File: src/rtl/pcs_rx_sync_16bit.sv
// 8b10b word-sync acquisition/monitor on K28.5 commas for a 16-bit PHY RX path.
// Optional running-disparity tracker built when PCS_RX_DISPARITY_EN is defined.
module pcs_rx_sync_16bit #(
  parameter int g_err_cnt_width  = 16,
  parameter int g_commas_to_sync = 3,
  parameter int g_bad_to_loss    = 4
) (
  input  logic                       clk_rx_i,
  input  logic                       rst_i,
  input  logic [15:0]                rx_data_i,
  input  logic [1:0]                 rx_k_i,
  input  logic                       rx_enc_err_i,
  output logic                       synced_o,
  output logic [15:0]                rx_data_o,
  output logic [1:0]                 rx_k_o,
  output logic                       rx_valid_o,
  output logic                       rx_disparity_o,
  output logic [g_err_cnt_width-1:0] err_cnt_o,
  output logic                       los_event_o
);

  localparam int BW = (g_bad_to_loss > 1) ? $clog2(g_bad_to_loss) : 1;
  localparam logic [2:0]    C_LAST   = 3'(g_commas_to_sync - 1);
  localparam logic [BW-1:0] BAD_LAST = BW'(g_bad_to_loss - 1);

  typedef enum logic [1:0] {LOS, ACQ, SYNC} state_t;

  state_t                      r_state;
  logic [2:0]                  r_comma_cnt;
  logic [BW-1:0]               r_bad_cnt;
  logic [1:0]                  r_good_cnt;
  logic [g_err_cnt_width-1:0]  r_err_cnt;
  logic                        r_synced, r_valid, r_los;
  logic [15:0]                 r_data;
  logic [1:0]                  r_k;

  logic w_comma, w_misal, w_invalid, w_acq_done, w_loss, w_ns_sync;

  assign w_comma    = rx_k_i[1] && (rx_data_i[15:8] == 8'hBC) && !rx_enc_err_i;
  assign w_misal    = rx_k_i[0] && (rx_data_i[7:0] == 8'hBC);
  assign w_invalid  = rx_enc_err_i || w_misal;
  assign w_acq_done = (r_state == ACQ) && w_comma && !w_invalid && (r_comma_cnt == C_LAST);
  assign w_loss     = (r_state == SYNC) && w_invalid && (r_bad_cnt == BAD_LAST);
  assign w_ns_sync  = w_acq_done || ((r_state == SYNC) && !w_loss);

  always_ff @(posedge clk_rx_i) begin
    if (rst_i) begin
      r_state     <= LOS;
      r_comma_cnt <= '0;
      r_bad_cnt   <= '0;
      r_good_cnt  <= '0;
      r_err_cnt   <= '0;
      r_synced    <= 1'b0;
      r_valid     <= 1'b0;
      r_los       <= 1'b0;
      r_data      <= '0;
      r_k         <= '0;
    end else begin
      r_data   <= rx_data_i;
      r_k      <= rx_k_i;
      r_synced <= w_ns_sync;
      r_valid  <= w_ns_sync && !w_invalid;
      r_los    <= w_loss;
      if (w_invalid && (r_err_cnt != '1)) r_err_cnt <= r_err_cnt + 1'b1;
      case (r_state)
        LOS: if (w_comma && !w_invalid) begin
          r_state     <= ACQ;
          r_comma_cnt <= 3'd1;
        end
        ACQ: begin
          if (w_invalid) begin
            r_state     <= LOS;
            r_comma_cnt <= '0;
          end else if (w_comma) begin
            if (w_acq_done) begin
              r_state     <= SYNC;
              r_comma_cnt <= '0;
              r_bad_cnt   <= '0;
              r_good_cnt  <= '0;
            end else begin
              r_comma_cnt <= r_comma_cnt + 3'd1;
            end
          end
        end
        SYNC: begin
          if (w_invalid) begin
            r_good_cnt <= '0;
            if (w_loss) begin
              r_state   <= LOS;
              r_bad_cnt <= '0;
            end else begin
              r_bad_cnt <= r_bad_cnt + 1'b1;
            end
          end else if (r_bad_cnt != '0) begin
            // four good words in a row earn back one bad credit
            if (r_good_cnt == 2'd3) begin
              r_bad_cnt  <= r_bad_cnt - 1'b1;
              r_good_cnt <= '0;
            end else begin
              r_good_cnt <= r_good_cnt + 2'd1;
            end
          end
        end
        default: r_state <= LOS;
      endcase
    end
  end

`ifdef PCS_RX_DISPARITY_EN
  localparam logic [31:0] C_DP6 = 32'b11101000100000011000000110010111;
  localparam logic [7:0]  C_DP4 = 8'b10001001;

  function automatic logic rd_byte(input logic rd, input logic [7:0] d, input logic k);
    logic dp6, dp4;
    dp6 = C_DP6[5'd31 - d[4:0]];
    dp4 = C_DP4[3'd7 - d[7:5]];
    if (k && (d[1:0] != 2'b00)) return rd;
    return rd ^ (k ^ dp6 ^ dp4);
  endfunction

  logic r_rd;
  always_ff @(posedge clk_rx_i) begin
    if (rst_i) r_rd <= 1'b0;
    else       r_rd <= rd_byte(rd_byte(r_rd, rx_data_i[15:8], rx_k_i[1]), rx_data_i[7:0], rx_k_i[0]);
  end
  assign rx_disparity_o = r_rd;
`else
  assign rx_disparity_o = 1'b0;
`endif

  assign synced_o    = r_synced;
  assign rx_data_o   = r_data;
  assign rx_k_o      = r_k;
  assign rx_valid_o  = r_valid;
  assign err_cnt_o   = r_err_cnt;
  assign los_event_o = r_los;

endmodule

File: config.mk
export PLATFORM = asap7
export DESIGN_NAME = pcs_rx_sync_16bit
export DESIGN_NICKNAME = d
export VERILOG_FILES = /design/src/rtl/pcs_rx_sync_16bit.sv
export SDC_FILE = /design/constraint.sdc
export NUM_CORES = 1
export LEC_CHECK = 0
export BUFFER_PORTS_ARGS = -buffer_cell BUFx3_ASAP7_75t_R
export CAP_MARGIN = 25
export CORE_MARGIN = 0.75
export CORE_UTILIZATION = 57
export CORNER = BC
export CTS_BUF_LIST = BUFx8_ASAP7_75t_R
export DETAILED_ROUTE_END_ITERATION = 12
export MAX_ROUTING_LAYER = M5
export PLACE_DENSITY = 0.9
export RECOVER_POWER = 100
export REMOVE_ABC_BUFFERS = 1
export SYNTH_ARGS = -nofsm -noshare
export SYNTH_HDL_FRONTEND = slang
export SYNTH_SLANG_ARGS = --single-unit
File: constraint.sdc
# times in ps, capacitances in fF
create_clock -name clk_rx_i -period 355 [get_ports clk_rx_i]
set_input_delay 53.25 -clock clk_rx_i [delete_from_list [all_inputs] [get_ports clk_rx_i]]
set_output_delay 53.25 -clock clk_rx_i [all_outputs]
set_load 2 [all_outputs]
---- After elaboration in Yosys (flattened, before gate mapping) ----
Index checks and enable logic that the tools add are counted.
storage, ports and cells
  bits in read-only memories .............. 0
  bits in writable memories ............... 0
  output and inout bits ................... 38
  memories ................................ 0
  bits in latches ......................... 0
  bits in registers ....................... 46
operators by class
  muxes and demuxes ....................... 24
  divide/modulo/power cells ............... 0
  multipliers ............................. 0
  equality and inequality tests ........... 18
  $lt $le $gt $ge ......................... 0
  bitwise gates (word level) .............. 0
  shift-type cells ........................ 0
  add/subtract/negate cells ............... 5
  reduce and logical (&&, ||, !) cells .... 25
operators with widths
  cell                     number
  $mux W2                  16
  $add A16 B1 Y16 const B  1
  $eq A8 B8 Y1 const B     2
  $ne A16 B16 Y1 const B   1
  $logic_and A1 B1 Y1      12
  $mux W3                  4
  $ne A2 B2 Y1 const B     6
  $reduce_and A5 Y1        2
  $pmux W2 S2              2
  $eq A2 B2 Y1 const B     3
  $ne A3 B2 Y1 const B     2
  $ne A3 B3 Y1 const B     2
  $pmux W2 S3              1
  $pmux W3 S2              1
  $reduce_and A6 Y1        1
  $reduce_bool A2 Y1       3
  $add A2 B1 Y2 const B    2
  $add A3 B1 Y3 const B    1
  $eq A3 B2 Y1 const B     1
  $logic_not A1 Y1         3
  $reduce_and A3 Y1        1
  $eq A2 B1 Y1 const B     1
  $logic_not A2 Y1         1
  $logic_or A1 B1 Y1       2
  $sub A2 B1 Y2 const B    1

---- Longest topological paths before layout ----
Gate-level depths: netlist of the first run.
  depth in word-level cells ............... 10
  mapped depth ............................ 7

---- Worst setup path before layout of the first run ----
No wires, ideal clock.
  path kind ............................... input-to-reg
  start ................................... input rx_data_i[6]
  end ..................................... register r_err_cnt[8] (netlist: err_cnt_o[8])
  buffers on the path ..................... 1
  slack ................................... 137.9 ps
  stages on the path ...................... 7
  arrival time ............................ 202.0 ps
  cell sequence ........................... NOR2x1 -> AND5x1 -> AO21x1 -> BUFx3 -> AND4x1 -> XNOR2x2 -> AND2x2
between the ends
  cells in the longest elaborated chain, start to end .. 4
RTL lines
  what                  line  source
  start, declared       10    input logic [15:0] rx_data_i,
  $eq A8 B8 Y1          40    assign w_misal = rx_k_i[0] && (rx_data_i[7:0] == 8'hBC);
  $logic_and A1 B1 Y1   40
  $logic_or A1 B1 Y1    41    assign w_invalid = rx_enc_err_i || w_misal;
  $logic_and A1 B1 Y1   64    if (w_invalid && (r_err_cnt != '1)) r_err_cnt <= r_err_cnt + 1'b1;
  end signal, assigned  64
  end, declared         32    logic [g_err_cnt_width-1:0] r_err_cnt;
Every way passes these cells.
A chain may end at the register's enable or synchronous reset.

---- Worst setup path after layout of the first run ----
  start ................................... register r_err_cnt[1] (netlist: err_cnt_o[1])
  end ..................................... register r_err_cnt[9] (netlist: err_cnt_o[9])
between the ends
  cells in the longest elaborated chain, start to end .. 2
RTL lines
  what
  parallel branches: the longest is 2 deep, another holds $add A16 B1 Y16
Parallel ways; which one is timed is not known.

==> results by group, run 1 <==
Routing
  • DRC: 0
  • Detailed Route Iter0 Violations: 48
  • Drt via density: 5.91
  • Drt wl/cell: approximately 1.4 um
  • Drt pass-1 iters: 3
  • Final WL: 484 um
  • Via count: about 2.1k
  • Antenna viol nets, final: 0

Critical path
  • R2R depth: 6
  • Slowest Stage Delay on Critical Path: 47 ps
  • Crit path capture type: register
  • Cell mode on critical path: OR3x1
  • Reg-to-reg slack, setup: 133 ps
  • Critical R2R Launch: err_cnt_o[1]
  • Critical path's slowest cell: DFFHQNx1
  • Critical Path Fanout Max: 10
  • RR Endpoint: err_cnt_o[9]
  • Critical setup path kind: reg2reg
  • Crit path to: err_cnt_o[9]
  • Crit. Startpoint: err_cnt_o[1]
  • Type of origin of the critical path: register
  • Crit path cell chain: OR4x1 > OR3x1 > OR3x1 > AND4x1 > XNOR2x2 > AND2x2
  • Critical path arrival: 251 ps
  • CP Data Required Time: 384 ps

Clock network
  • Postcts setup bufs: 0
  • H-tree depth: 2
  • CTS root buf: BUFx8
  • Clk buf depth: 2
  • Clock transition at path regs: 14 ps
  • Clock latency on the worst-skew pair: roughly 37 ps
  • TritonCTS Buffers: 5
  • TritonCTS clock tree: done
  • Hold_buf cts: 0
  • Post-cts repair resize count: 0
  • Clock Sinks: 46

STA
  • Max Fclk: 4.50 GHz
  • Slew Limit Fails: 0
  • Final hold vios: 0
  • Setup ws final: 133 ps
  • Clk_skew: around 2.1 ps
  • RSZ-0062 raised after global routing: false
  • Final setup violation count: 0
  • Worst Max-Slew Pin Slew: 139 ps
  • Fin crit share: 62.7%
  • Hold_ws: about 28 ps
  • Slew headroom: 56.5%
  • Period minus WS final: between 200 and 250 ps
  • Sum Neg Setup Slack: 0 ps

Yosys
  • Yosys synthesis warning count: 1
  • Synthesized area: 30.8 um^2
  • Post-synth top area cell: DFFHQNx1
  • Async set or reset register ratio after synthesis: 0%
  • Top-count cell post-synth: INVx1
  • Post-Syn Instances: 243
  • Top cells by area in the synthesized netlist: DFFHQNx1 44%, AND2x2 9.1%, INVx1 7.1%, XNOR2x2 5.2%, AND3x1 3.7%
  • Seq cells post-synth: 46
  • Sequential-to-total area share from yosys stat: 43.6%
  • Top cells by count, synth: 50 x INVx1, 46 x DFFHQNx1, 32 x AND2x2, 13 x AND3x1
  • Most used DFF post-synth: DFFHQNx1
  • Synth unique cells: 31
  • Post-synth top area share: 43.6%
  • Avg Inst Size Synth: 0.127 um^2

Placed design
  • Area after DPL: between 30 and 40 um^2
  • Dpl hpwl: 378 um
  • IO Port Bufs: 57
  • Gpl congestion: slightly below 0.6
  • Placed Instances: 343
  • Setup WS pre-CTS: 106 ps

Final layout
  • Fin nets: 319
  • Fill cells: 278
  • N_diodes: 0
  • Share of layout cells above drive strength 1: 41.8%
  • P&R area growth vs syn: 20.7%
  • Fin area: 37.2 um^2
  • Cell Count, Final, Fillers Out: 351

GRT
  • Largest net degree at the start of global routing: 30
  • GRT Resource Usage Total: 10.4%
  • First-pass GRT wire length: 818 um
  • Number of global-route vias before repair: 2015
  • Grt ovf: 0

Floorplan
  • Row cnt: 26
  • DIE WIDTH: 8.85 um
  • Initial core utilization: 60.1%
  • Die area: between 70 and 80 um^2
  • Die height: just under 9 um
  • Core area: 51.2 um^2
  • # IOs: 59

Power and ir drop
  • Power Dens Cells: roughly 10000 nW/um^2
  • VDD IR max: 3.27 mV
  • Sequential share of power: 52.6%
  • NetSw: 0.0000868 W
  • Sw frac: 22.7%
  • Combinational Power Share: 9.3%
  • Cell internal pwr: 0.000296 W
  • Clock network fraction of design power: 38.1%
  • Leak Pwr: 23.3 nW

Flow run
  • Number of max-cap violations: 0

Min path
  • Hold_sp: rx_data_i[2]
  • Worst Hold Class: in2reg

Status
  • Status: completed
==> layout make-up <==
class	count	area, um^2	area share, %
clock buffer	6	1.05	2.82
clock inverter	2	0.146	0.392
inverter	50	2.19	5.88
multi-input combinational	136	14.3	38.5
sequential	46	13.4	36.1
tap	52	1.52	4.08
tie	1	0.0437	0.118
timing repair buffer	58	4.49	12.1
==> worst max-delay path: cells and delay by family (launching register included) <==
kind | cells | cell delay, ps
XOR/XNOR | 1 | 22
flip-flops | 1 | 47
AND/OR/NAND/NOR | 5 | 144
==> layer usage <==
| metal | track usage (%) | wire (um) | vias up |
|---|---|---|---|
| M1 | - | - | 883 |
| M2 | 16.4 | 182 | 1032 |
| M3 | 15.9 | 235 | 112 |
| M4 | 2.34 | 33 | 46 |
| M5 | 4.36 | 32 | 0 |
| M6 | - | 0 | 0 |
| M7 | - | 0 | - |
==> power groups by stage <==
stage               logic (W)  clock network, W  registers [W]
floorplan           0.0000199                 0       0.000208
global placement    0.0000378                 0       0.000208
detailed placement  0.0000382                 0       0.000208
CTS                 0.0000382          0.000147       0.000202
global route        0.0000375          0.000153       0.000202
finish              0.0000356          0.000146       0.000202
==> cells by family after synthesis <==
family          after synthesis  share of synthesized area, %
xor+xnor                     11                          5.78
buf+inv                      60                          9.76
other cells                   1                         0.142
flops                        46                          43.6
compound gates               32                          12.5
simple gates                 93                          28.3
==> worst min-delay path by stage <==
stage               depth (start not counted)            end  slack (ps)
floorplan                                   1  err_cnt_o[15]          40
global placement                            1  err_cnt_o[15]          43
detailed placement                          1  err_cnt_o[15]          43
CTS                                         2   rx_data_o[2]          28
global route                                2   rx_data_o[2]          26
finish                                      2   rx_data_o[2]          28
==> metrics by stage <==
stage               utilization (%)  total power, W
floorplan                         -        0.000227
global placement               71.4        0.000246
detailed placement             71.4        0.000246
CTS                            73.8        0.000387
global route                   72.6        0.000392
finish                         72.6        0.000383
==> state kept, by name, summed over array words and instances (netlist names) <==
name	cells
los_event_o	1
synced_o	1
err_cnt_o	16
rx_valid_o	1
r_good_cnt	2
rx_k_o	2
r_state	2
rx_data_o	16
r_bad_cnt	2
r_comma_cnt	3
==> cell usage in the layout (no fill, tap or decap), types with 2 or more instances in the layout <==
| cell type | instances |
|---|---|
| NOR2x1 | 11 |
| OR4x1 | 3 |
| OA211x2 | 3 |
| OAI21x1 | 2 |
| INVx1 | 50 |
| OA21x2 | 10 |
| AOI211x1 | 3 |
| AND4x1 | 11 |
| OR3x1 | 10 |
| DFFHQNx1 | 46 |
| AND3x1 | 13 |
| BUFx3 | 18 |
| XNOR2x2 | 10 |
| BUFx8 | 6 |
| NAND2x1 | 4 |
| AND2x2 | 32 |
| BUFx2 | 40 |
| AOI21x1 | 3 |
| NAND3x1 | 2 |
| OR2x2 | 2 |
| AND5x1 | 3 |
| AO21x1 | 6 |
Note: power is estimated with default switching activity, not from simulation.
==> run 2, diff against run 1 <==
Settings changed: CORE_UTILIZATION 57 to 56, PLACE_DENSITY 0.9 to 0.89.
Clock period 355 ps to 230 ps, I/O delays scaled along.
==> results by group, run 2 (synthesis gave the netlist of run 1 again) <==
Clock network
  • TritonCTS Buffers: 5 (unchanged)
  • CTS root buf: BUFx8 (unchanged)
  • Postcts setup bufs: 0 (unchanged)
  • TritonCTS clock tree: done (unchanged)
  • Hold_buf cts: 0 (unchanged)
  • Clock Sinks: 46 (unchanged)
  • Clk buf depth: 2 (unchanged)
  • H-tree depth: 2 (unchanged)
  • Clock transition at path regs: 14 ps (about the same)
  • Post-cts repair resize count: 0 (unchanged)
  • Clock latency on the worst-skew pair: 37 ps (about the same)

Critical path
  • Critical path's slowest cell: DFFHQNx1 (unchanged)
  • Crit path cell chain: OR4x1 > OR3x1 > OR3x1 > AND4x1 > XNOR2x2 > AND2x2 (unchanged)
  • Type of origin of the critical path: register (unchanged)
  • Cell mode on critical path: OR3x1 (unchanged)
  • Critical Path Fanout Max: 10 (unchanged)
  • CP Data Required Time: 259 ps (was 384 ps)
  • Crit-path leading delay family: simple AND/OR/NAND/NOR gates (unchanged)
  • Critical path arrival: 247 ps (was 251 ps)
  • Crit path capture type: register (unchanged)
  • Worst Path Buf+Inv: 0 (unchanged)
  • Critical setup path kind: reg2reg (unchanged)
  • Slowest Stage Delay on Critical Path: 45 ps (was 47 ps)

Floorplan
  • Row cnt: 27 (was 26)
  • Initial core utilization: 57.1% (was 60.1%)
  • Die area: 79.4 um^2 (was 78.3 um^2)
  • Die height: 8.91 um (was 8.85 um)
  • # IOs: 59 (unchanged)
  • DIE WIDTH: 8.91 um (was 8.85 um)
  • Core area: 53.9 um^2 (was 51.2 um^2)

Final layout
  • N_diodes: 0 (unchanged)
  • P&R area growth vs syn: 23.0% (was 20.7%)
  • Fill cells: 300 (was 278)
  • Most frequent cells in the layout: 50 x INVx1, 46 x DFFHQNx1, 42 x BUFx2 (was 50 x INVx1, 46 x DFFHQNx1, 40 x BUFx2)
  • Share of layout cells above drive strength 1: 43.1% (was 41.8%)
  • Fin nets: 326 (was 319)
  • Commonest non-fill, non-tap cell in the layout: INVx1 (unchanged)

GRT
  • Grt ovf: 0 (unchanged)
  • First-pass GRT wire length: 869 um (was 818 um)
  • GRT Resource Usage Total: 11.0% (was 10.4%)
  • Largest net degree at the start of global routing: 16 (was 30)
  • Number of global-route vias before repair: 2119 (was 2015)

Routing
  • Drt wl/cell: 1.41 um (was 1.38 um)
  • DRC: 0 (unchanged)
  • Detailed Route Iter0 Violations: 15 (was 48)
  • Final WL: 509 um (was 484 um)
  • Via count: 2159 (was 2073)
  • Drt pass-1 iters: 4 (was 3)
  • Antenna viol nets, final: 0 (unchanged)
  • Drt via density: 6.00 (was 5.91)

Power and ir drop
  • Cell internal pwr: 0.000459 W (was 0.000296 W)
  • VDD IR max: 4.57 mV (was 3.27 mV)
  • Power Dens Cells: 15700 nW/um^2 (was 10300 nW/um^2)
  • Combinational Power Share: 9.8% (was 9.3%)
  • Leak Pwr: 24.0 nW (was 23.3 nW)
  • Clock network fraction of design power: 38.0% (was 38.1%)
  • NetSw: 0.000136 W (was 0.0000868 W)
  • Sequential share of power: 52.3% (was 52.6%)
  • Sw frac: 22.8% (was 22.7%)

STA
  • Worst Max-Slew Pin Slew: 66.2 ps (was 139 ps)
  • Max Fclk: 4.60 GHz (was 4.50 GHz)
  • Final setup violation count: 0 (unchanged)
  • Hold_ws: 8.52 ps (was 28.0 ps)
  • Slew headroom: 79.3% (was 56.5%)
  • Sum Neg Setup Slack: 0 ps (unchanged)
  • Period minus WS final: 217 ps (was 222 ps)
  • Fin crit share: 94.6% (was 62.7%)
  • Setup ws final: 12.5 ps (was 133 ps)
  • Slew Limit Fails: 0 (unchanged)
  • Final hold vios: 0 (unchanged)
  • Clk_skew: 2.33 ps (was 2.07 ps)
  • RSZ-0062 raised after global routing: false (unchanged)

Placed design
  • IO Port Bufs: 57 (unchanged)
  • Setup WS pre-CTS: 10.7 ps (was 106 ps)
  • Dpl hpwl: 400 um (was 378 um)
  • Gpl congestion: 0.590 (was 0.584)

Flow run
  • Number of max-cap violations: 0 (unchanged)

Min path
  • Worst Hold Class: in2reg (unchanged)

Status
  • Status: completed (unchanged)
run 2: changes by cell type in the layout (fill, tap and decap cells not counted), sizes merged:
cell | previous run | this run
BUF | 64 | 71
run 2: layout make-up:
type | instances | area (um^2) | area share, %
multi-input combinational | 136 | 14.3 | 37.8
sequential | 46 | 13.4 | 35.4
timing repair buffer | 65 | 5.13 | 13.6
inverter | 50 | 2.19 | 5.78
tap | 54 | 1.57 | 4.16
clock buffer | 6 | 1.05 | 2.77
clock inverter | 2 | 0.146 | 0.385
tie | 1 | 0.0437 | 0.116
run 2: path summary, 6_finish.rpt:
check	cells past startpoint	to	slack, ps	startpoint
setup reg to reg	6	err_cnt_o[9]	13	err_cnt_o[3]
hold reg to reg	1	err_cnt_o[15]	42	err_cnt_o[15]
hold / removal	2	rx_data_o[12]	9	rx_data_i[12]
setup / recovery	6	err_cnt_o[9]	13	err_cnt_o[3]
run 2: through the flow:
step,instance area (um^2),utilization (%),total power [W],cells
final,37.9,70.2,0.000595,360
after global routing,37.9,70.2,0.000606,360
after CTS,38.5,71.3,0.000600,360
after detailed placement,37.3,69.1,0.000382,352
after global placement,37.3,69.1,0.000382,352
after floorplan,30.0,-,0.000351,233
run 2: layer usage:
layer  vias to the layer above  routed length [um]  global-route usage [%]  part of all wire [%]
M3                         111                 249                    17.4                    49
M4                          45                  34                    2.63                   6.7
M7                           -                   0                       -                     0
M6                           0                   0                       -                     0
M1                         896                   -                       -                     -
M5                           0                  42                    4.85                   8.3
M2                        1107                 183                    16.3                    36
run 2: worst register-to-register path, delay by kind of cell, from the launching register on:
kind / cells / stage delay (ps)
DFF: 1 / 45
and+or+nand+nor: 5 / 145
xor gates and xnor gates: 1 / 22
run 2: power by group through the flow:
stage	logic (W)	registers (W)	clock network [W]
CTS	0.0000621	0.000311	0.000227
global placement	0.0000614	0.000320	0
finish	0.0000580	0.000311	0.000226
global route	0.0000610	0.000311	0.000234
floorplan	0.0000307	0.000320	0
detailed placement	0.0000618	0.000320	0
==> run 3, diff against run 2 <==
==> constraint.sdc (replaced) <==
# times in ps, capacitances in fF
create_clock -name clk_rx_i -period 230 [get_ports clk_rx_i]
set_input_delay 23 -clock clk_rx_i [delete_from_list [all_inputs] [get_ports clk_rx_i]]
set_output_delay 23 -clock clk_rx_i [all_outputs]
set_load 2 [all_outputs]
==> results by group, run 3 (synthesis gave the netlist of run 1 again) <==
Status
  • Status: completed (unchanged)

Final layout
  • Fin area: 39.3 um^2 (was 37.9 um^2)
  • Most frequent cells in the layout: 61 x BUFx2, 50 x INVx1, 46 x DFFHQNx1 (was 50 x INVx1, 46 x DFFHQNx1, 42 x BUFx2)
  • Layout Utilization: 72.9% (was 70.2%)
  • N_diodes: 0 (unchanged)
  • Commonest non-fill, non-tap cell in the layout: BUFx2 (was INVx1)
  • Fin nets: 345 (was 326)
  • Share of layout cells above drive strength 1: 46.5% (was 43.1%)
  • Cell Count, Final, Fillers Out: 379 (was 360)
  • P&R area growth vs syn: 27.8% (was 23.0%)

STA
  • Period minus WS final: 216 ps (was 217 ps)
  • Slew headroom: 72.5% (was 79.3%)
  • Worst Max-Slew Pin Slew: 87.9 ps (was 66.2 ps)
  • Slew Limit Fails: 0 (unchanged)
  • Fin crit share: 94.1% (was 94.6%)
  • Clk_skew: 1.99 ps (was 2.33 ps)
  • Sum Neg Setup Slack: 0 ps (unchanged)
  • Final hold vios: 0 (unchanged)
  • Max Fclk: 4.62 GHz (was 4.60 GHz)
  • RSZ-0062 raised after global routing: false (unchanged)
  • Final setup violation count: 0 (unchanged)

Placed design
  • IO Port Bufs: 57 (unchanged)
  • Gpl congestion: 0.574 (was 0.590)
  • Area after DPL: 37.2 um^2 (was 37.3 um^2)
  • Placed Instances: 352 (unchanged)
  • Dpl hpwl: 405 um (was 400 um)

Floorplan
  • Die height: 8.91 um (unchanged)
  • DIE WIDTH: 8.91 um (unchanged)
  • # IOs: 59 (unchanged)
  • Initial core utilization: 57.1% (unchanged)
  • Die area: 79.4 um^2 (unchanged)
  • Row cnt: 27 (unchanged)
  • Core area: 53.9 um^2 (unchanged)

Power and ir drop
  • Power Dens Cells: 15900 nW/um^2 (was 15700 nW/um^2)
  • Leak Pwr: 24.9 nW (was 24.0 nW)
  • VDD IR max: 3.72 mV (was 4.57 mV)

Routing
  • Final WL: 572 um (was 509 um)
  • DR WL M4: 49 um (was 34 um)
  • Via count: 2326 (was 2159)
  • Drt via density: 6.14 (was 6.00)
  • Wl on M2: 191 um (was 183 um)
  • WL M3: 292 um (was 249 um)
  • Drt wl/cell: 1.51 um (was 1.41 um)
  • Drt pass-1 iters: 2 (was 4)
  • Detailed Route Iter0 Violations: 31 (was 15)
  • DRC: 0 (unchanged)
  • Antenna viol nets, final: 0 (unchanged)

Critical path
  • Type of origin of the critical path: register (unchanged)
  • CP Data Required Time: 261 ps (was 259 ps)
  • Crit path cell chain: OR4x1 > OR3x1 > OR3x1 > AND3x1 > XNOR2x2 > AND2x4 (was OR4x1 > OR3x1 > OR3x1 > AND4x1 > XNOR2x2 > AND2x2)
  • Crit path capture type: register (unchanged)
  • Critical setup path kind: reg2reg (unchanged)
  • Critical Path Fanout Max: 10 (unchanged)
  • Cell mode on critical path: OR3x1 (unchanged)
  • Critical path arrival: 248 ps (was 247 ps)
  • R2R depth: 6 (unchanged)
  • Critical path's slowest cell: DFFHQNx1 (unchanged)
  • Slowest Stage Delay on Critical Path: 44 ps (was 45 ps)

Clock network
  • Clock Sinks: 46 (unchanged)
  • Clock latency on the worst-skew pair: 37 ps (about the same)
  • H-tree depth: 2 (unchanged)
  • TritonCTS clock tree: done (unchanged)
  • TritonCTS Buffers: 5 (unchanged)
  • Clock transition at path regs: 15 ps (was 14 ps)
  • CTS root buf: BUFx8 (unchanged)
  • Clk buf depth: 2 (unchanged)

GRT
  • Number of global-route vias before repair: 2293 (was 2119)
  • GRT Resource Usage Total: 12.2% (was 11.0%)
  • Largest net degree at the start of global routing: 19 (was 16)
  • First-pass GRT wire length: 954 um (was 869 um)
  • Grt ovf: 0 (unchanged)

Flow run
  • Number of max-cap violations: 0 (unchanged)

Min path
  • Hold path depth: 3 (was 2)
  • Worst Hold Class: in2reg (unchanged)
## run 3: metal layers
metal | share of wire [%] | vias to the layer above | GRT usage, %
M6 | 0 | 0 | -
M4 | 8.6 | 50 | 2.84
M7 | 0 | - | -
M3 | 51 | 155 | 19.8
M2 | 33 | 1186 | 18.1
M1 | - | 935 | -
M5 | 6.8 | 0 | 5.01
## run 3: layout make-up
type	instances	area (um^2)
clock buffers	7	1.22
clock inverters	1	0.102
fillers	275	14.6
inverters	50	2.19
multi-input cells	136	14.3
flip-flops and latches	46	13.4
well taps	54	1.57
tie cells	1	0.0437
repair buffers	84	6.46
## run 3: worst paths after layout
kind / start / to / slack (ps)
worst min register to register: err_cnt_o[15] / err_cnt_o[15] / 42
worst max-delay path: err_cnt_o[3] / err_cnt_o[1] / 14
worst min-delay path: rx_data_i[2] / rx_data_o[2] / 9
worst max register to register: err_cnt_o[3] / err_cnt_o[1] / 14
## run 3: power by group
group	leakage [nW]	internal (W)	switching, W	total, W
clock	1.15	0.000141	0.000107	0.000248
combinational	16.3	0.0000346	0.0000311	0.0000657
sequential	7.48	0.000307	0.00000343	0.000311
## run 3: per-stage QoR
step	setup WS (ps)	hold WS, ps	power, W
finish	13.6	8.74	0.000624
global route	8.00	8.88	0.000637
CTS	14.9	9.55	0.000628
detailed placement	12.2	38.0	0.000382
global placement	13.0	37.7	0.000381
floorplan	16.1	17.7	0.000351
## run 3: worst max-delay path, delay by kind of cell (launching register included)
kind / cells / cell delay (ps)
AND/OR/NAND/NOR: 5 / 142
flip-flops: 1 / 44
XOR/XNOR: 1 / 23
## run 3: timing repair
action / in CTS / in global routing
hold buffers: 19 / 0
hold endpoints to repair: 21 / 0
setup buffers: 0 / 0
gates resized for setup: 0 / 0
